This run uses the ASAP7 PDK with modified .lib files. The gates' delay, capacitance and power values were changed, so the results differ from those of the original ASAP7. The other PDK files (.lef, .gds, wire RC) are unchanged.

**config.mk**
```make
export PLATFORM = asap7
export DESIGN_NAME = hi_lo_muldiv_unit_flat
export DESIGN_NICKNAME = d
export VERILOG_FILES = /design/src/rtl/hi_lo_muldiv_if.sv /design/src/rtl/hi_lo_muldiv_unit.sv /design/src/flat_wrapper.sv
export SDC_FILE = /design/constraint.sdc
export NUM_CORES = 1
export LEC_CHECK = 0
export BC_NLDM_LIB_FILES = /design/modified/asap7sc7p5t_AO_RVT_FF_nldm_211120.lib /design/modified/asap7sc7p5t_INVBUF_RVT_FF_nldm_220122.lib /design/modified/asap7sc7p5t_OA_RVT_FF_nldm_211120.lib /design/modified/asap7sc7p5t_SIMPLE_RVT_FF_nldm_211120.lib /design/modified/asap7sc7p5t_SEQ_RVT_FF_nldm_220123.lib
export BUFFER_PORTS_ARGS = -buffer_cell BUFx2_ASAP7_75t_R
export CAP_MARGIN = 30
export CORE_UTILIZATION = 30
export CORNER = BC
export CTS_BUF_LIST = BUFx8_ASAP7_75t_R
export DETAILED_ROUTE_END_ITERATION = 10
export SLEW_MARGIN = 20
export SYNTH_ARGS = -nofsm -noshare
export SYNTH_HDL_FRONTEND = slang
export SYNTH_SLANG_ARGS = --single-unit
```
**constraint.sdc**
```tcl
# times in ps, capacitances in fF
create_clock -name clk -period 1700 [get_ports clk]
set_input_delay 255 -clock clk [delete_from_list [all_inputs] [get_ports clk]]
set_output_delay 255 -clock clk [all_outputs]
set_load 10 [all_outputs]
```
**src/rtl/hi_lo_muldiv_if.sv**
```systemverilog
// Request/result bundle between the control path and the HI/LO mul/div unit.
interface hi_lo_muldiv_if #(
  parameter int unsigned WIDTH = 32
);
  logic             start;
  logic [1:0]       op;
  logic [WIDTH-1:0] operand_a;
  logic [WIDTH-1:0] operand_b;
  logic             busy;
  logic             done;
  logic             HI_write_enable;
  logic             LO_write_enable;
  logic [WIDTH-1:0] HI_write_data;
  logic [WIDTH-1:0] LO_write_data;

  modport master (
    output start, op, operand_a, operand_b,
    input  busy, done, HI_write_enable, LO_write_enable, HI_write_data, LO_write_data
  );

  modport slave (
    input  start, op, operand_a, operand_b,
    output busy, done, HI_write_enable, LO_write_enable, HI_write_data, LO_write_data
  );
endinterface

```
**src/rtl/hi_lo_muldiv_unit.sv**
```systemverilog
// Iterative MULT/MULTU/DIV/DIVU engine writing HI/LO; one iteration per cycle.
module hi_lo_muldiv_unit #(
  parameter int unsigned WIDTH = 32
) (
  input  logic           clk,
  input  logic           reset,
  hi_lo_muldiv_if.slave  bus
);

  localparam int unsigned CW = (WIDTH > 1) ? $clog2(WIDTH) : 1;
  localparam int unsigned AW = 2 * WIDTH;

  typedef enum logic [1:0] {IDLE, RUN, FINISH} state_t;

  state_t           state;
  state_t           state_next;
  logic             accept;
  logic             last_iter;

  logic [CW-1:0]    count;
  logic             is_div;
  logic             neg_q;
  logic             neg_r;
  logic             div_zero;
  logic [WIDTH-1:0] operand_m;
  logic [WIDTH-1:0] a_raw;
  logic [AW-1:0]    acc;

  logic             busy;
  logic             done;
  logic             hi_we;
  logic             lo_we;
  logic [WIDTH-1:0] hi_data;
  logic [WIDTH-1:0] lo_data;

  logic             is_signed_in;
  logic             a_neg_in;
  logic             b_neg_in;
  logic [WIDTH-1:0] a_mag;
  logic [WIDTH-1:0] b_mag;

  logic [WIDTH-1:0] mul_add;
  logic [WIDTH:0]   mul_sum;
  logic [AW-1:0]    mul_next;
  logic [WIDTH:0]   rem_sh;
  logic             div_ge;
  logic [WIDTH-1:0] rem_sub;
  logic [AW-1:0]    div_next;
  logic [AW-1:0]    acc_next;
  logic [AW-1:0]    prod_neg;
  logic [WIDTH-1:0] quot;
  logic [WIDTH-1:0] rem;
  logic [WIDTH-1:0] hi_res;
  logic [WIDTH-1:0] lo_res;

  assign bus.busy            = busy;
  assign bus.done            = done;
  assign bus.HI_write_enable = hi_we;
  assign bus.LO_write_enable = lo_we;
  assign bus.HI_write_data   = hi_data;
  assign bus.LO_write_data   = lo_data;

  // State register.
  always_ff @(posedge clk or posedge reset) begin
    if (reset) state <= IDLE;
    else       state <= state_next;
  end

  // Next-state decode and per-state control strobes.
  always_comb begin
    state_next = state;
    accept     = 1'b0;
    last_iter  = 1'b0;
    case (state)
      IDLE: begin
        if (bus.start) begin
          accept     = 1'b1;
          state_next = RUN;
        end
      end
      RUN: begin
        if (count == CW'(WIDTH - 1)) begin
          last_iter  = 1'b1;
          state_next = FINISH;
        end
      end
      FINISH:  state_next = IDLE;
      default: state_next = IDLE;
    endcase
  end

  // Operand magnitudes and signs at accept; op[0]=0 selects the signed variants.
  always_comb begin
    is_signed_in = ~bus.op[0];
    a_neg_in     = is_signed_in & bus.operand_a[WIDTH-1];
    b_neg_in     = is_signed_in & bus.operand_b[WIDTH-1];
    a_mag        = a_neg_in ? (~bus.operand_a) + WIDTH'(1) : bus.operand_a;
    b_mag        = b_neg_in ? (~bus.operand_b) + WIDTH'(1) : bus.operand_b;
  end

  // One shift-add or restoring-divide step, plus sign-corrected results of that step.
  always_comb begin
    mul_add  = acc[0] ? operand_m : '0;
    mul_sum  = {1'b0, acc[AW-1:WIDTH]} + {1'b0, mul_add};
    mul_next = {mul_sum, acc[WIDTH-1:1]};

    rem_sh   = acc[AW-1:WIDTH-1];
    div_ge   = rem_sh >= {1'b0, operand_m};
    rem_sub  = rem_sh[WIDTH-1:0] - operand_m;
    div_next = {(div_ge ? rem_sub : rem_sh[WIDTH-1:0]), acc[WIDTH-2:0], div_ge};

    acc_next = is_div ? div_next : mul_next;
    prod_neg = (~acc_next) + AW'(1);
    quot     = acc_next[WIDTH-1:0];
    rem      = acc_next[AW-1:WIDTH];

    hi_res = '0;
    lo_res = '0;
    if (!is_div) begin
      {hi_res, lo_res} = neg_q ? prod_neg : acc_next;
    end else if (div_zero) begin
      // Divide by zero: raw dividend in HI, all ones in LO, no sign fix-up.
      hi_res = a_raw;
      lo_res = '1;
    end else begin
      lo_res = neg_q ? (~quot) + WIDTH'(1) : quot;
      hi_res = neg_r ? (~rem) + WIDTH'(1) : rem;
    end
  end

  // Datapath and registered outputs; results land on the edge entering FINISH.
  always_ff @(posedge clk or posedge reset) begin
    if (reset) begin
      count     <= '0;
      is_div    <= 1'b0;
      neg_q     <= 1'b0;
      neg_r     <= 1'b0;
      div_zero  <= 1'b0;
      operand_m <= '0;
      a_raw     <= '0;
      acc       <= '0;
      busy      <= 1'b0;
      done      <= 1'b0;
      hi_we     <= 1'b0;
      lo_we     <= 1'b0;
      hi_data   <= '0;
      lo_data   <= '0;
    end else begin
      done  <= 1'b0;
      hi_we <= 1'b0;
      lo_we <= 1'b0;
      if (accept) begin
        is_div    <= bus.op[1];
        neg_q     <= a_neg_in ^ b_neg_in;
        neg_r     <= a_neg_in;
        div_zero  <= (bus.operand_b == '0);
        a_raw     <= bus.operand_a;
        operand_m <= bus.op[1] ? b_mag : a_mag;
        acc       <= bus.op[1] ? {{WIDTH{1'b0}}, a_mag} : {{WIDTH{1'b0}}, b_mag};
        count     <= '0;
        busy      <= 1'b1;
      end else if (state == RUN) begin
        acc   <= acc_next;
        count <= count + CW'(1);
        if (last_iter) begin
          hi_data <= hi_res;
          lo_data <= lo_res;
          done    <= 1'b1;
          hi_we   <= 1'b1;
          lo_we   <= 1'b1;
        end
      end else if (state == FINISH) begin
        busy <= 1'b0;
      end
    end
  end

endmodule

```
**src/flat_wrapper.sv**
```systemverilog
// flat-port wrapper written by rule: the top's interface ports become plain ports
module hi_lo_muldiv_unit_flat 
#(
  parameter int unsigned WIDTH = 32
)
  (clk, reset, bus_start, bus_op, bus_operand_a, bus_operand_b, bus_busy, bus_done, bus_HI_write_enable, bus_LO_write_enable, bus_HI_write_data, bus_LO_write_data);
  hi_lo_muldiv_if #(.WIDTH(WIDTH)) bus_i ();
  input  logic clk;
  input  logic reset;
  input wire logic [$bits(bus_i.start)-1:0] bus_start;
  input wire logic [$bits(bus_i.op)-1:0] bus_op;
  input wire logic [$bits(bus_i.operand_a)-1:0] bus_operand_a;
  input wire logic [$bits(bus_i.operand_b)-1:0] bus_operand_b;
  output wire logic [$bits(bus_i.busy)-1:0] bus_busy;
  output wire logic [$bits(bus_i.done)-1:0] bus_done;
  output wire logic [$bits(bus_i.HI_write_enable)-1:0] bus_HI_write_enable;
  output wire logic [$bits(bus_i.LO_write_enable)-1:0] bus_LO_write_enable;
  output wire logic [$bits(bus_i.HI_write_data)-1:0] bus_HI_write_data;
  output wire logic [$bits(bus_i.LO_write_data)-1:0] bus_LO_write_data;
  assign bus_i.start = bus_start;
  assign bus_i.op = bus_op;
  assign bus_i.operand_a = bus_operand_a;
  assign bus_i.operand_b = bus_operand_b;
  assign bus_busy = bus_i.busy;
  assign bus_done = bus_i.done;
  assign bus_HI_write_enable = bus_i.HI_write_enable;
  assign bus_LO_write_enable = bus_i.LO_write_enable;
  assign bus_HI_write_data = bus_i.HI_write_data;
  assign bus_LO_write_data = bus_i.LO_write_data;
  hi_lo_muldiv_unit #(.WIDTH(WIDTH)) u_core (.clk(clk), .reset(reset), .bus(bus_i));
endmodule
```
**asap7_excerpts/config.mk**
```make
# From asap7/config.mk (excerpt)
# The design's config.mk overrides what is set with ?=.
export DONT_USE_CELLS          = *x1p*_ASAP7* *xp*_ASAP7*
export DONT_USE_CELLS          += SDF* ICG*
export PLACE_DENSITY ?= 0.60
export MIN_ROUTING_LAYER       ?= M2
export MIN_CLK_ROUTING_LAYER   ?= M4
export MAX_ROUTING_LAYER       ?= M7
```
**asap7_excerpts/tech.lef**
```lef
# From asap7/lef/asap7_tech_1x_201209.lef (excerpt)
LAYER M2
  TYPE ROUTING ;
  DIRECTION HORIZONTAL ;
  WIDTH 0.018 ;
  PITCH 0.045 0.036 ;
END M2
LAYER M3
  TYPE ROUTING ;
  DIRECTION VERTICAL ;
  PITCH 0.036 ;
  WIDTH 0.018 ;
END M3
LAYER M4
  TYPE ROUTING ;
  DIRECTION HORIZONTAL ;
  PITCH 0.048 ;
  WIDTH 0.024 ;
END M4
LAYER M5
  TYPE ROUTING ;
  DIRECTION VERTICAL ;
  PITCH 0.048 ;
  WIDTH 0.024 ;
END M5
LAYER M6
  TYPE ROUTING ;
  DIRECTION HORIZONTAL ;
  PITCH 0.064 ;
  WIDTH 0.032 ;
END M6
LAYER M7
  TYPE ROUTING ;
  DIRECTION VERTICAL ;
  PITCH 0.064 ;
  WIDTH 0.032 ;
  TYPE ROUTING ;
  DIRECTION VERTICAL ;
END M7
# From asap7/lef/asap7sc7p5t_28_R_1x_220121a.lef (excerpt)
SITE asap7sc7p5t
  CLASS CORE ;
  SIZE 0.054 BY 0.270 ;
END asap7sc7p5t
```
**asap7_excerpts/setRC.tcl**
```tcl
# From asap7/setRC.tcl (excerpt)
# Resistance in kohm and capacitance in fF, per um of wire. Final timing uses extracted values instead.
set_layer_rc -layer M2 -resistance 4.62311E-02 -capacitance 1.84542E-01
set_layer_rc -layer M3 -resistance 3.63251E-02 -capacitance 1.53955E-01
set_layer_rc -layer M4 -resistance 2.03083E-02 -capacitance 1.89434E-01
set_layer_rc -layer M5 -resistance 1.93005E-02 -capacitance 1.71593E-01
set_layer_rc -layer M6 -resistance 1.18619E-02 -capacitance 1.76146E-01
set_layer_rc -layer M7 -resistance 1.25311E-02 -capacitance 1.47030E-01
set_wire_rc -signal -resistance 3.23151E-02 -capacitance 1.73323E-01
set_wire_rc -clock -resistance 5.13971E-02 -capacitance 1.44549E-01
```
**asap7_excerpts/modified/cells.lib**
```liberty
/* Modified .lib (not the original ASAP7 values) */
/* Excerpt of the modified library that the flow read. Cells: for some kinds of gate, the type with
   the most total area after synthesis (run 1). Some cells of the worst setup path after layout (run
   1) are included. Some of that path's arcs have their delay table, with only the index points near
   the path's slews and loads. Of an arc's conditions, only those that set its delay on the path are
   kept. The other tables are samples, cut to their first index points. All files have the units and
   conditions of the first. Everything else is left out. */
/* /design/modified/asap7sc7p5t_AO_RVT_FF_nldm_211120.lib (modified) */
library (asap7sc7p5t_AO_RVT_FF_nldm_211120) {
  delay_model : table_lookup;
  capacitive_load_unit (1,ff);
  leakage_power_unit : "1pW";
  time_unit : "1ps";
  voltage_unit : "1V";
  nom_voltage : 0.77;
  lu_table_template (delay_template_7x7_x1) {
    variable_1 : input_net_transition;
    variable_2 : total_output_net_capacitance;
  }
  power_lut_template (power_template_7x7_x1) {
    variable_1 : input_transition_time;
    variable_2 : total_output_net_capacitance;
  }
  cell (AO21x1_ASAP7_75t_R) {
    area : 0.08748;
    leakage_power () {
      value : 94.3174;
    }
    pin (Y) {
      direction : output;
      function : "(A1 * A2) + (B)";
      internal_power () {
        related_pin : "B";
        when : "(!A1 * !A2)";
        rise_power (power_template_7x7_x1) {
          index_1 ("5, 10");
          index_2 ("0.72, 1.44");
          values ( \
            "0.154458, 0.161725", \
            "0.147042, 0.153021" \
          );
        }
      }
    }
    pin (A1) {
      direction : input;
      capacitance : 0.731609;
    }
    pin (A2) {
      direction : input;
      capacitance : 0.748324;
    }
    pin (B) {
      direction : input;
      capacitance : 0.748666;
    }
  }
  cell (AO31x2_ASAP7_75t_R) {
    area : 0.23328;
    pin (Y) {
      direction : output;
      function : "(A1 * A2 * A3) + (B)";
      timing () {
        related_pin : "A3";
        timing_sense : positive_unate;
        timing_type : combinational;
        cell_fall (delay_template_7x7_x1) {
          index_1 ("5, 10, 20");
          index_2 ("2.88, 5.76");
          values ( \
            "16.504, 20.1659", \
            "17.6676, 21.3363", \
            "19.7932, 23.4632" \
          );
        }
      }
    }
    pin (A1) {
      direction : input;
      capacitance : 1.4592;
    }
    pin (A2) {
      direction : input;
      capacitance : 1.36605;
    }
    pin (A3) {
      direction : input;
      capacitance : 1.35417;
    }
    pin (B) {
      direction : input;
      capacitance : 1.17525;
    }
  }
}
/* /design/modified/asap7sc7p5t_INVBUF_RVT_FF_nldm_220122.lib (modified) */
library (asap7sc7p5t_INVBUF_RVT_FF_nldm_211120) {
  lu_table_template (delay_template_7x7_x1) {
    variable_1 : input_net_transition;
    variable_2 : total_output_net_capacitance;
  }
  cell (BUFx2_ASAP7_75t_R) {
    area : 0.0729;
    leakage_power () {
      value : 55.6663;
    }
    pin (Y) {
      direction : output;
      function : "A";
      timing () {
        related_pin : "A";
        timing_sense : positive_unate;
        timing_type : combinational;
        cell_rise (delay_template_7x7_x1) {
          index_1 ("5, 10, 20");
          index_2 ("1.44, 2.88, 5.76");
          values ( \
            "9.49642, 11.2079, 14.2427", \
            "10.6375, 12.3446, 15.3813", \
            "12.6597, 14.3561, 17.3851" \
          );
        }
      }
    }
    pin (A) {
      direction : input;
      capacitance : 0.628976;
    }
  }
  cell (INVx1_ASAP7_75t_R) {
    area : 0.04374;
    leakage_power () {
      value : 34.247;
    }
    pin (Y) {
      direction : output;
      function : "!A";
      timing () {
        related_pin : "A";
        timing_sense : negative_unate;
        timing_type : combinational;
        cell_rise (delay_template_7x7_x1) {
          index_1 ("80, 160");
          index_2 ("2.88, 5.76, 11.52");
          values ( \
            "35.499, 50.6801, 73.423", \
            "48.0422, 68.7565, 99.1341" \
          );
        }
      }
    }
    pin (A) {
      direction : input;
      capacitance : 0.74525;
    }
  }
}
/* /design/modified/asap7sc7p5t_OA_RVT_FF_nldm_211120.lib (modified) */
library (asap7sc7p5t_OA_RVT_FF_nldm_211120) {
  lu_table_template (delay_template_7x7_x1) {
    variable_1 : input_net_transition;
    variable_2 : total_output_net_capacitance;
  }
  cell (OA21x2_ASAP7_75t_R) {
    area : 0.10206;
    leakage_power () {
      value : 101.818;
    }
    pin (Y) {
      direction : output;
      function : "(A1 * B) + (A2 * B)";
      timing () {
        related_pin : "A2";
        timing_sense : positive_unate;
        timing_type : combinational;
        cell_fall (delay_template_7x7_x1) {
          index_1 ("5, 10, 20");
          index_2 ("1.44, 2.88");
          values ( \
            "15.8774, 18.2133", \
            "17.1906, 19.4786", \
            "20.0105, 22.3096" \
          );
        }
      }
    }
    pin (A1) {
      direction : input;
      capacitance : 0.77913;
    }
    pin (A2) {
      direction : input;
      capacitance : 0.817097;
    }
    pin (B) {
      direction : input;
      capacitance : 0.801764;
    }
  }
}
/* /design/modified/asap7sc7p5t_SIMPLE_RVT_FF_nldm_211120.lib (modified) */
library (asap7sc7p5t_SIMPLE_RVT_FF_nldm_250407) {
  lu_table_template (delay_template_7x7) {
    variable_1 : input_net_transition;
    variable_2 : total_output_net_capacitance;
  }
  power_lut_template (power_template_7x7) {
    variable_1 : input_transition_time;
    variable_2 : total_output_net_capacitance;
  }
  cell (AND2x2_ASAP7_75t_R) {
    area : 0.08748;
    cell_leakage_power : 83.1644;
    leakage_power () {
      value : 83.1644;
    }
    pin (Y) {
      direction : output;
      function : "(A * B)";
    }
    pin (A) {
      direction : input;
      capacitance : 0.508974;
    }
    pin (B) {
      direction : input;
      capacitance : 0.51931;
    }
  }
  cell (AND5x1_ASAP7_75t_R) {
    area : 0.11664;
    pin (Y) {
      direction : output;
      function : "(A * B * C * D * E)";
      timing () {
        related_pin : "B";
        timing_sense : positive_unate;
        timing_type : combinational;
        cell_rise (delay_template_7x7) {
          index_1 ("40, 80, 160");
          index_2 ("5.76, 11.52");
          values ( \
            "33.9345, 45.4555", \
            "37.5528, 49.2728", \
            "42.7203, 54.3685" \
          );
        }
      }
    }
    pin (A) {
      direction : input;
      capacitance : 0.509203;
    }
    pin (B) {
      direction : input;
      capacitance : 0.468935;
    }
    pin (C) {
      direction : input;
      capacitance : 0.467663;
    }
    pin (D) {
      direction : input;
      capacitance : 0.467374;
    }
    pin (E) {
      direction : input;
      capacitance : 0.504365;
    }
  }
  cell (MAJx2_ASAP7_75t_R) {
    area : 0.13122;
    cell_leakage_power : 133.707;
    leakage_power () {
      value : 133.707;
    }
    pin (Y) {
      direction : output;
      function : "(A * B) + (A * C) + (B * C)";
      timing () {
        related_pin : "A";
        timing_sense : positive_unate;
        timing_type : combinational;
        cell_rise (delay_template_7x7) {
          index_1 ("5, 10, 20");
          index_2 ("1.44, 2.88");
          values ( \
            "16.5783, 19.1432", \
            "18.0192, 20.5801", \
            "20.8694, 23.4227" \
          );
        }
      }
    }
    pin (A) {
      direction : input;
      capacitance : 0.877918;
    }
    pin (B) {
      direction : input;
      capacitance : 1.66343;
    }
    pin (C) {
      direction : input;
      capacitance : 1.43249;
    }
  }
  cell (NAND2x1_ASAP7_75t_R) {
    area : 0.08748;
    cell_leakage_power : 60.6089;
    leakage_power () {
      value : 60.6089;
    }
    pin (Y) {
      direction : output;
      function : "(!A) + (!B)";
      timing () {
        related_pin : "A";
        timing_sense : negative_unate;
        timing_type : combinational;
        cell_rise (delay_template_7x7) {
          index_1 ("40, 80");
          index_2 ("11.52, 23.04, 46.08");
          values ( \
            "60.4326, 98.069, 173.202", \
            "77.8522, 115.664, 190.784" \
          );
        }
      }
    }
    pin (A) {
      direction : input;
      capacitance : 1.17609;
    }
    pin (B) {
      direction : input;
      capacitance : 1.1778;
    }
  }
  cell (NOR2x1_ASAP7_75t_R) {
    area : 0.08748;
    cell_leakage_power : 34.4047;
    leakage_power () {
      value : 34.4047;
    }
    pin (Y) {
      direction : output;
      function : "(!A * !B)";
      timing () {
        related_pin : "A";
        timing_sense : negative_unate;
        timing_type : combinational;
        cell_rise (delay_template_7x7) {
          index_1 ("5, 10");
          index_2 ("0.72, 1.44, 2.88");
          values ( \
            "7.07036, 9.03887, 12.889", \
            "8.34035, 10.3717, 14.2411" \
          );
        }
      }
    }
    pin (A) {
      direction : input;
      capacitance : 0.99139;
    }
    pin (B) {
      direction : input;
      capacitance : 1.00481;
    }
  }
  cell (OR3x1_ASAP7_75t_R) {
    area : 0.08748;
    cell_leakage_power : 69.8944;
    leakage_power () {
      value : 69.8944;
    }
    pin (Y) {
      direction : output;
      function : "(A) + (B) + (C)";
      timing () {
        related_pin : "A";
        timing_sense : positive_unate;
        timing_type : combinational;
        cell_rise (delay_template_7x7) {
          index_1 ("5, 10, 20");
          index_2 ("0.72, 1.44");
          values ( \
            "6.98987, 8.44627", \
            "7.97454, 9.43278", \
            "9.31952, 10.7988" \
          );
        }
      }
    }
    pin (A) {
      direction : input;
      capacitance : 0.745212;
    }
    pin (B) {
      direction : input;
      capacitance : 0.699033;
    }
    pin (C) {
      direction : input;
      capacitance : 0.736746;
    }
  }
  cell (TIEHIx1_ASAP7_75t_R) {
    area : 0.04374;
    cell_leakage_power : 0.527556;
    leakage_power () {
      value : 0.527556;
    }
    pin (H) {
      direction : output;
      function : "1";
    }
  }
  cell (XNOR2x2_ASAP7_75t_R) {
    area : 0.16038;
    cell_leakage_power : 145.103;
    leakage_power () {
      value : 145.103;
    }
    pin (Y) {
      direction : output;
      function : "(A * B) + (!A * !B)";
      timing () {
        related_pin : "B";
        timing_sense : negative_unate;
        timing_type : combinational;
        when : "!A";
        cell_fall (delay_template_7x7) {
          index_1 ("10, 20");
          index_2 ("1.44, 2.88, 5.76");
          values ( \
            "20.8657, 22.9633, 26.4061", \
            "22.413, 24.5117, 27.9623" \
          );
        }
      }
      internal_power () {
        related_pin : "B";
        rise_power (power_template_7x7) {
          index_1 ("5, 10, 20");
          index_2 ("1.44, 2.88, 5.76");
          values ( \
            "2.07564, 2.1084, 2.1362", \
            "2.05581, 2.08661, 2.11611", \
            "2.04379, 2.0752, 2.10498" \
          );
        }
      }
    }
    pin (A) {
      direction : input;
      capacitance : 1.09306;
    }
    pin (B) {
      direction : input;
      capacitance : 1.02448;
    }
  }
}
/* /design/modified/asap7sc7p5t_SEQ_RVT_FF_nldm_220123.lib (modified) */
library (asap7sc7p5t_SEQ_RVT_FF_nldm_220123) {
  lu_table_template (delay_template_7x7) {
    variable_1 : input_net_transition;
    variable_2 : total_output_net_capacitance;
  }
  power_lut_template (passive_power_template_7x1) {
    variable_1 : input_transition_time;
  }
  cell (DFFASRHQNx1_ASAP7_75t_R) {
    area : 0.37908;
    leakage_power () {
      value : 184.951;
    }
    pin (QN) {
      direction : output;
      function : "IQN";
      timing () {
        related_pin : "CLK";
        timing_sense : non_unate;
        timing_type : rising_edge;
        cell_fall (delay_template_7x7) {
          index_1 ("5, 10");
          index_2 ("11.52, 23.04");
          values ( \
            "89.1879, 123.576", \
            "91.0905, 125.45" \
          );
        }
      }
    }
    pin (CLK) {
      direction : input;
      capacitance : 0.623908;
      internal_power () {
        when : "(!D * !RESETN * !SETN * !QN)";
        rise_power (passive_power_template_7x1) {
          index_1 ("5, 10");
          values ( \
            "0.411435, 0.405482" \
          );
        }
      }
    }
    pin (D) {
      direction : input;
      capacitance : 0.773052;
    }
    pin (RESETN) {
      direction : input;
      capacitance : 0.995607;
    }
    pin (SETN) {
      direction : input;
      capacitance : 1.44393;
    }
    ff (IQN,IQNN) {
      clear : "!SETN";
      clocked_on : "CLK";
      next_state : "!D";
      preset : "!RESETN";
    }
  }
}
```
The following results are with the modified .lib, not the original.
Use of the excerpt's cells after synthesis (run 1)
- cells by type (cell ; number ; area of all instances (sq um)):
    DFFASRHQNx1 ; 205 ; 77.711
    XNOR2x2 ; 211 ; 33.840
    AO21x1 ; 235 ; 20.558
    AND2x2 ; 182 ; 15.921
    OA21x2 ; 152 ; 15.513
    NAND2x1 ; 158 ; 13.822
    BUFx2 ; 189 ; 13.778
    OR3x1 ; 117 ; 10.235
    NOR2x1 ; 78 ; 6.823
    INVx1 ; 154 ; 6.736
    AO31x2 ; 27 ; 6.299
    MAJx2 ; 19 ; 2.493
    AND5x1 ; 18 ; 2.100
    TIEHIx1 ; 1 ; 0.044
    types not in the excerpt (39) ; 900 ; 110.516
    total ; 2646 ; 336.390

Worst setup path after layout (run 1), arc by arc
Loads are pin plus wire capacitance. Wire resistance can move a delay away from a plain table lookup.
- path type: reg-to-reg
- clock arrival at the launching flip-flop: 48.6 ps
- arc by arc (cell ; arc ; edges ; input wire delay (ps) ; slew at the input (ps) ; fanout ; output load (fF) ; cell delay (ps) ; output arrival (ps)):
    DFFASRHQNx1 ; CLK to QN ; rise to fall ; 0.0 ; 10.0 ; 13 ; 14.82 ; 98.9 ; 147.5
    INVx1 ; A to Y ; fall to rise ; 4.7 ; 110.0 ; 7 ; 6.58 ; 60.6 ; 212.8
    OA211x2 ; A1 to Y ; rise to rise ; 1.4 ; 79.3 ; 1 ; 1.53 ; 32.0 ; 246.2
    OAI21x1 ; A2 to Y ; rise to fall ; 0.1 ; 12.7 ; 2 ; 3.01 ; 11.4 ; 257.7
    AO21x1 ; A2 to Y ; fall to fall ; 0.6 ; 17.5 ; 1 ; 1.50 ; 18.4 ; 276.6
    AO31x2 ; A3 to Y ; fall to fall ; 0.1 ; 11.0 ; 5 ; 5.67 ; 20.6 ; 297.3
    AND2x2 ; A to Y ; fall to fall ; 1.2 ; 18.2 ; 29 ; 30.78 ; 36.5 ; 335.0
    NAND2x1 ; A to Y ; fall to rise ; 2.9 ; 63.7 ; 17 ; 18.53 ; 92.2 ; 430.1
    AO221x1 ; A1 to Y ; rise to rise ; 1.9 ; 157.4 ; 13 ; 12.41 ; 74.6 ; 506.6
    AND5x1 ; B to Y ; rise to rise ; 2.8 ; 79.4 ; 8 ; 8.50 ; 42.2 ; 551.7
    AND4x1 ; C to Y ; rise to rise ; 1.6 ; 44.3 ; 3 ; 3.06 ; 24.7 ; 578.1
    AO31x2 ; A2 to Y ; rise to rise ; 0.2 ; 18.4 ; 1 ; 1.22 ; 17.2 ; 595.4
    XNOR2x2 ; B to Y ; rise to fall ; 0.1 ; 10.8 ; 1 ; 0.92 ; 20.2 ; 615.7
    OA21x2 ; A2 to Y ; fall to fall ; 0.1 ; 6.7 ; 1 ; 1.59 ; 16.5 ; 632.3
    AOI22x1 ; B2 to Y ; fall to rise ; 0.1 ; 9.1 ; 1 ; 0.84 ; 9.7 ; 642.1
- arrival time: 642.1 ps
- required time: 1729.9 ps
- slack: 1087.8 ps

The following results are with the modified .lib, not the original.
==> flow_summary.json, run 1 <==
{
  "dp_hpwl_mm": 8.15,
  "synth.distinct_cells": 53,
  "final.setup.tns_ps": 0,
  "worstMarginPinSlew_ps": 252,
  "start_util_pct": 30.3,
  "portBuffers": 136,
  "clkSinkCount": 205,
  "slew_violations": 0,
  "critPathLaunch": "u_core.acc[49]",
  "cts_resized": 0,
  "drc_errors": 0,
  "dieHeight_microns": 35.5,
  "route.vias.total": 28100,
  "cp-start-kind": "flop",
  "netlist_instances": 2646,
  "layout-drive-gt1-share_pct": 37.7,
  "cts-root-buf": "BUFx8",
  "yosysTopAreaCell": "DFFASRHQNx1",
  "skew_ps": 4.86,
  "clk_pin_slew_worst_paths_ps": 10,
  "area_delta_synth_final_pct": 6.23,
  "pin_count": 137,
  "ys_warn_count": 1,
  "regToRegStartpoint": "u_core.acc[49]",
  "wl_per_cell_microns": 3.40,
  "cts_tree": "done",
  "synth_async_sr_flop_share_pct": 100,
  "die-area_sq_um": 1260,
  "hold_buffers": 0,
  "crit_arrival_ps": 642,
  "yosysMostFrequentCell": "AO21x1",
  "drt-m2-wl_mm": 4.12,
  "wl_mm": 10.7,
  "gp_congestion": 0.619,
  "die_x_microns": 35.5,
  "maxCapViolCount": 0,
  "path_common_cell": "AO31x2",
  "cts_setup_buffers": 0,
  "end_kind": "flop",
  "htree_levels": 1,
  "fmaxAchievable_mhz": 1630,
  "timing.final.crit_share_pct": 36.0,
  "relSlewSlack_pct": 21.3,
  "core-area_sq_um": 1110,
  "yosys-top-cells-count": "AO21x1 (235), XNOR2x2 (211), DFFASRHQNx1 (205)",
  "cts_made_buffers": 28,
  "clk_path_buf_depth": 3,
  "setup_viol": 0,
  "nFillCells": 5351,
  "multi_input_area_sq_um": 235,
  "crit_chain": "INVx1 > OA211x2 > OAI21x1 > AO21x1 > AO31x2 > AND2x2 > NAND2x1 > AO221x1 > AND5x1 > AND4x1 > AO31x2 > XNOR2x2 > OA21x2 > AOI22x1",
  "crit_fanout": 29,
  "drt-initial-drc-count": 618,
  "regArea_sq_um": 77.7,
  "num_antenna_cells": 0,
  "setup.worst_path.class": "flop to flop",
  "drtAntennaViolNets": 0,
  "rsz0062_at_grt": "no",
  "grt_pass1_vias": 23100,
  "min_path_type": "flop to flop",
  "vias_per_cell": 8.92,
  "slowest_delay_ps": 99,
  "synth_area_leaders": "DFFASRHQNx1 (23%), XNOR2x2 (10%), AO21x1 (6.1%)",
  "worst-path-buf-inv": 1,
  "clk_latency_ps": 51,
  "grt_max_degree": 100,
  "first_pass_iters": 4,
  "period_minus_slack_ps": 612,
  "synthesis.area_sq_um": 336,
  "min-delay-start": "u_core.bus.LO_write_data[10]",
  "avgSynthCellArea_sq_um": 0.127,
  "crit_slowest_cell": "DFFASRHQNx1",
  "ys.flop_type": "DFFASRHQNx1",
  "row_count": 123,
  "crit_family": "compound AO/OA/AOI/OAI gates",
  "ys_seq_area_share_pct": 23.1,
  "cp_data_required_time_ps": 1730,
  "routed-wl-m4_mm": 1.28,
  "ys_ff_latch": 205,
  "finalHoldViolCount": 0,
  "grt_pass1_wl_mm": 15.1,
  "status": "finished clean",
  "grtUsageTotal_pct": 9.72,
  "grt_overflow": 0,
  "nets": 2897,
  "m3_length_mm": 5.06,
  "synth_top_area_share_pct": 23.1
}
[layout make-up]
type	count	share of cell area, %
Inverter	169	2.18
Clock inverter	23	0.424
Tap cell	308	2.51
Sequential cell	205	21.7
Multi-Input combinational cell	2057	65.7
Timing Repair Buffer	160	3.53
Clock buffer	29	1.42
Tie cell	205	2.51
[layer usage]
metal / vias to the layer above / share of wire, % / global-route usage [%]
M1: 9724 / - / -
M4: 205 / 12 / 2.67
M6: 0 / 0.019 / 0
M7: - / 0 / 0
M5: 6 / 2.4 / 1.56
M3: 2120 / 47 / 19.0
M2: 16100 / 38 / 24.1
[stage by stage]
stage	instances	cell area [sq um]	hold slack, ps	util, %	worst slack, ps
5_1_grt	3156	357	48.1	32.2	1078
3_5_place_dp	3102	350	47.3	31.5	1060
4_1_cts	3154	357	47.7	32.1	1054
3_3_place_gp	3102	350	47.1	31.5	1063
2_1_floorplan	2850	345	46.1	-	861
6_report	3156	357	47.4	32.2	1088
[final timing paths]
kind	endpoint	slack (ps)	cells past startpoint
hold / removal	u_core.bus.LO_write_data[10]	47	1
max in group asynchronous	u_core.operand_m[13]	1306	4
hold reg to reg	u_core.bus.LO_write_data[10]	47	1
min in group asynchronous	u_core.bus.HI_write_data[0]	212	2
setup / recovery	u_core.bus.HI_write_data[24]	1088	14
setup reg to reg	u_core.bus.HI_write_data[24]	1088	14
[worst reg2reg max path: cells and delay by family, from the launching register on]
kind	cells	stage delay (ps)
AOI/OAI and AO/OA	8	205
xor gates and xnor gates	1	20
buffers and inverters	1	65
DFF	1	99
and+or+nand+nor	4	204
[cells by family after synthesis]
logic type	synth area share, %
simple gates	25.3
xor+xnor	11.9
buf+inv	7.17
fa+ha+maj	0.863
compound gates	31.6
flops	23.1
other cells	0.0130
[state kept, by name, summed over array words and instances, names as in the netlist]
register	flops
u_core.neg_r	1
u_core.bus.HI_write_data	32
u_core.count	5
u_core.bus.LO_write_data	32
u_core.neg_q	1
u_core.operand_m	32
u_core.a_raw	32
u_core.bus.busy	1
u_core.bus.done	1
u_core.is_div	1
u_core.state	2
u_core.acc	64
u_core.div_zero	1
[layout by cell type, fill, tap and decap left out, drive strengths merged, types with 63 or more instances in the layout]
cell type / Yosys / final
NOR2: 78 / 78
AOI21: 67 / 67
BUF: 214 / 189
OA21: 152 / 152
AND3: 105 / 105
OR2: 71 / 71
TIEHI: 1 / 205
AO21: 235 / 235
XNOR2: 213 / 213
INV: 169 / 191
DFFASRHQN: 205 / 205
AND4: 63 / 63
OA211: 85 / 85
OR3: 117 / 117
AND2: 183 / 183
NAND2: 159 / 159
Power of run 1 is left out: the tool's default activity adds up to more than one toggle a clock period on the data nets, which glitch-free logic cannot reach.
==> inputs of run 2 (changes only) <==
Clock period 1700 ps to 600 ps, I/O delays scaled along.
The following results are with the modified .lib, not the original.
==> flow_summary.json, run 2 (synthesis results as in run 1) <==
{
  "wl_per_cell_microns": 3.42,
  "status": "finished clean",
  "portBuffers": 136,
  "wl_mm": 11.0,
  "vias_per_cell": 9.01,
  "final_cell_mix": "AO21x1 (235), XNOR2x2 (211), DFFASRHQNx1 (205), TIEHIx1 (205), AND2x2 (182)",
  "slew_violations": 0,
  "hold_buffers": 0,
  "min_path_type": "primary input to asynchronous set/reset pin",
  "cp_data_required_time_ps": 631,
  "grt_overflow": 0,
  "num_antenna_cells": 0,
  "cts_setup_buffers": 0,
  "crit_fanout": 25,
  "route.vias.total": 28900,
  "die-area_sq_um": 1260,
  "multi_input_area_sq_um": 235,
  "routed-wl-m4_mm": 1.32,
  "timing.final.crit_share_pct": 84.3,
  "nets": 2954,
  "clk_pin_slew_worst_paths_ps": 10,
  "setup_viol": 0,
  "skew_ps": 5.54,
  "worstMarginPinSlew_ps": 235,
  "maxCapViolCount": 0,
  "nFillCells": 5339,
  "worst-path-buf-inv": 2,
  "first_pass_iters": 4,
  "dp_hpwl_mm": 8.45,
  "finalHoldViolCount": 0,
  "largest_reg_flops": 64,
  "drt-m2-wl_mm": 4.17,
  "cts_resized": 0,
  "slowest_delay_ps": 90,
  "final.setup.tns_ps": 0,
  "grtUsageTotal_pct": 9.99,
  "cts-root-buf": "BUFx8",
  "grt_pass1_vias": 23600,
  "setup.worst_path.class": "flop to flop",
  "drt-initial-drc-count": 803,
  "crit_slowest_cell": "DFFASRHQNx1",
  "dieHeight_microns": 35.5,
  "relSlewSlack_pct": 26.6,
  "period_minus_slack_ps": 506,
  "area_delta_synth_final_pct": 7.65,
  "crit_family": "compound AO/OA/AOI/OAI gates",
  "layout-drive-gt1-share_pct": 38.9,
  "clk_path_buf_depth": 3,
  "rsz0062_at_grt": "no",
  "grt_pass1_wl_mm": 15.5,
  "start_util_pct": 30.3,
  "clkSinkCount": 205,
  "gp_congestion": 0.629,
  "cp-start-kind": "flop",
  "largest_register": "u_core.acc",
  "cts_tree": "done",
  "m3_length_mm": 5.22,
  "row_count": 123,
  "regToRegStartpoint": "u_core.acc[37]",
  "critPathLaunch": "u_core.acc[37]",
  "fmaxAchievable_mhz": 1980,
  "end_kind": "flop",
  "clk_latency_ps": 51,
  "crit_arrival_ps": 537,
  "pin_count": 137,
  "crit_chain": "INVx1 > AO22x1 > AO32x1 > AO22x1 > OR2x2 > AOI22x1 > BUFx6f > NAND2x1 > AO221x1 > AND5x1 > AO21x1 > XNOR2x2 > AO21x1 > OA211x2 > AOI21x1",
  "cts_made_buffers": 28,
  "grt_max_degree": 109,
  "core-area_sq_um": 1110,
  "layout_commonest_cell": "AO21x1",
  "die_x_microns": 35.5,
  "drtAntennaViolNets": 0,
  "drc_errors": 0,
  "regArea_sq_um": 77.7,
  "htree_levels": 1
}
[run 2: cell types whose count changed in the layout (fill, tap and decap cells not counted), sizes merged]
cell | before | now
BUF | 189 | 246
INV | 191 | 190
CKINVDC | 1 | 0
[run 2: area by class of cell]
class	count	share of cell area, %
timing repair buffer	217	4.86
tie	205	2.48
multi-input combinational	2057	64.8
clock inverter	21	0.346
sequential	205	21.5
tap	308	2.48
inverter	169	2.17
clock buffer	29	1.40
[run 2: layer usage]
layer	GRT usage (%)	part of all wire (%)	vias to the layer above
M7	0	0	-
M6	0	0.036	0
M5	1.54	2.5	2
M4	2.72	12	213
M3	19.8	48	2252
M2	24.6	38	16600
M1	-	-	9834
[run 2: final timing paths]
| check | slack (ps) | depth (start not counted) | endpoint |
|---|---|---|---|
| hold reg to reg | 47 | 1 | u_core.bus.LO_write_data[13] |
| setup / recovery | 94 | 15 | u_core.bus.HI_write_data[12] |
| min in group clk | 47 | 1 | u_core.bus.LO_write_data[13] |
| setup reg to reg | 94 | 15 | u_core.bus.HI_write_data[12] |
| max in group asynchronous | 416 | 3 | u_core.acc[42] |
| hold / removal | 46 | 2 | u_core.a_raw[21] |
[run 2: per-stage QoR]
step / utilization, % / cells / hold WS, ps / setup slack, ps / area (sq um)
after detailed placement: 32.0 / 3160 / 47.3 / 107 / 355
after global placement: 32.0 / 3160 / 47.1 / 109 / 355
after floorplan: - / 2850 / 46.1 / 86.8 / 345
after CTS: 32.6 / 3210 / 47.2 / 107 / 362
after global routing: 32.6 / 3211 / 48.7 / 88.7 / 362
final: 32.6 / 3211 / 46.0 / 94.1 / 362
Power of run 2 is left out for the same reason.
==> inputs of run 3 (changes only) <==
Clock period 600 ps to 480 ps, I/O delays scaled along.
The following results are with the modified .lib, not the original.
==> flow_summary.json, run 3 (synthesis results as in run 1) <==
{
  "status": "complete, but fails checks",
  "violations": "setup timing",
  "drt-initial-drc-count": 740,
  "largest_reg_flops": 64,
  "area_delta_synth_final_pct": 9.12,
  "worst-path-buf-inv": 3,
  "cp-start-kind": "flop",
  "vias_per_cell": 8.77,
  "min_path_type": "primary input to asynchronous set/reset pin",
  "grtUsageTotal_pct": 9.82,
  "nets": 2997,
  "drtAntennaViolNets": 0,
  "dp_hpwl_mm": 8.45,
  "crit_fanout": 75,
  "die_x_microns": 35.5,
  "portBuffers": 136,
  "maxCapViolCount": 0,
  "fmaxAchievable_mhz": 2070,
  "start_util_pct": 30.3,
  "clk_path_buf_depth": 3,
  "period_minus_slack_ps": 483,
  "row_count": 123,
  "route.vias.total": 28600,
  "setup_slack_ps": -2.78,
  "wl_mm": 10.8,
  "largest_register": "u_core.acc",
  "clk_latency_ps": 52,
  "slew_violations": 0,
  "num_antenna_cells": 0,
  "drt-m2-wl_mm": 4.13,
  "htree_levels": 1,
  "grt_pass1_wl_mm": 15.2,
  "final_cell_mix": "AO21x1 (233), XNOR2x2 (211), DFFASRHQNx1 (205), TIEHIx1 (205), AND2x2 (182)",
  "crit_family": "compound AO/OA/AOI/OAI gates",
  "pin_count": 137,
  "dieHeight_microns": 35.5,
  "cts-root-buf": "BUFx8",
  "final.setup.tns_ps": -2.78,
  "clkSinkCount": 205,
  "stdcell_count": 3255,
  "cts_made_buffers": 29,
  "routed-wl-m4_mm": 1.27,
  "placed_cells": 3202,
  "setup_viol": 1,
  "wl_per_cell_microns": 3.32,
  "die-area_sq_um": 1260,
  "worstMarginPinSlew_ps": 262,
  "hold_buffers": 0,
  "nFillCells": 5328,
  "layout_commonest_cell": "AO21x1",
  "drc_errors": 0,
  "finalHoldViolCount": 0,
  "first_pass_iters": 5,
  "clk_pin_slew_worst_paths_ps": 10,
  "skew_ps": 6.38,
  "cts_resized": 0,
  "relSlewSlack_pct": 18.0,
  "cts_setup_buffers": 0,
  "fin_util_pct": 33.1,
  "slowest_delay_ps": 78,
  "cp_data_required_time_ps": 511,
  "crit_chain": "INVx3 > BUFx6f > OA211x2 > AO221x1 > AOI211x1 > BUFx3 > AND4x1 > AO31x2 > XNOR2x2 > OA21x2 > AOI22x1",
  "grt_pass1_vias": 23600,
  "cts_tree": "done",
  "m3_length_mm": 5.04,
  "grt_overflow": 0,
  "multi_input_area_sq_um": 235,
  "grt_max_degree": 76,
  "crit_arrival_ps": 513,
  "gp_congestion": 0.627,
  "setup.worst_path.class": "flop to flop",
  "core-area_sq_um": 1110,
  "layout-drive-gt1-share_pct": 39.9,
  "timing.final.crit_share_pct": 101,
  "end_kind": "flop",
  "rsz0062_at_grt": "no",
  "regArea_sq_um": 77.7,
  "crit_slowest_cell": "OA211x2"
}
run 3: changes by cell type in the layout (fill, tap and decap cells not counted), sizes merged:
cell     before  now
BUF         246  288
CKINVDC       0    1
INV         190  191
run 3: metrics by stage:
stage	cell area, sq um	setup WS [ps]	hold slack, ps
floorplan	345	0.646	46.1
global placement	360	30.8	47.1
detailed placement	360	27.9	47.6
CTS	367	28.1	24.4
global route	367	5.67	18.0
finish	367	-2.78	21.2
run 3: layout make-up:
| class | instances | area share, % |
|---|---|---|
| Clock inverter | 23 | 0.445 |
| Timing Repair Buffer | 259 | 6.01 |
| Inverter | 169 | 2.14 |
| Clock buffer | 29 | 1.38 |
| Multi-Input combinational cell | 2057 | 64.0 |
| Tap cell | 308 | 2.45 |
| Tie cell | 205 | 2.44 |
| Sequential cell | 205 | 21.2 |
run 3: path summary, 6_finish.rpt:
kind | startpoint | to | slack, ps | cells after the start
worst max-delay path | u_core.is_div | u_core.bus.HI_write_data[24] | -3 | 11
worst min-delay path | reset | u_core.acc[28] | 21 | 2
worst max register to register | u_core.is_div | u_core.bus.HI_write_data[24] | -3 | 11
min in group clk | bus_operand_a[26] | u_core.a_raw[26] | 32 | 2
max in group asynchronous | reset | u_core.acc[8] | 359 | 3
worst min register to register | u_core.bus.LO_write_data[18] | u_core.bus.LO_write_data[18] | 48 | 1
run 3: metal layers:
layer,vias to the layer above,track usage [%],part of all wire (%)
M1,9922,-,-
M2,16300,24.1,38
M3,2131,18.9,47
M4,238,2.69,12
M5,0,2.30,3.4
M6,0,0,0
M7,-,0,0
run 3: worst reg2reg max path, stage by stage (launching register included):
cell and delay [ps]:
DFFASRHQNx1 63, INVx3 33, BUFx6f 39, OA211x2 155, AO221x1 30, AOI211x1 37, BUFx3 21, AND4x1 20
AO31x2 17, XNOR2x2 20, OA21x2 16, AOI22x1 10
Power of run 3 is left out for the same reason.
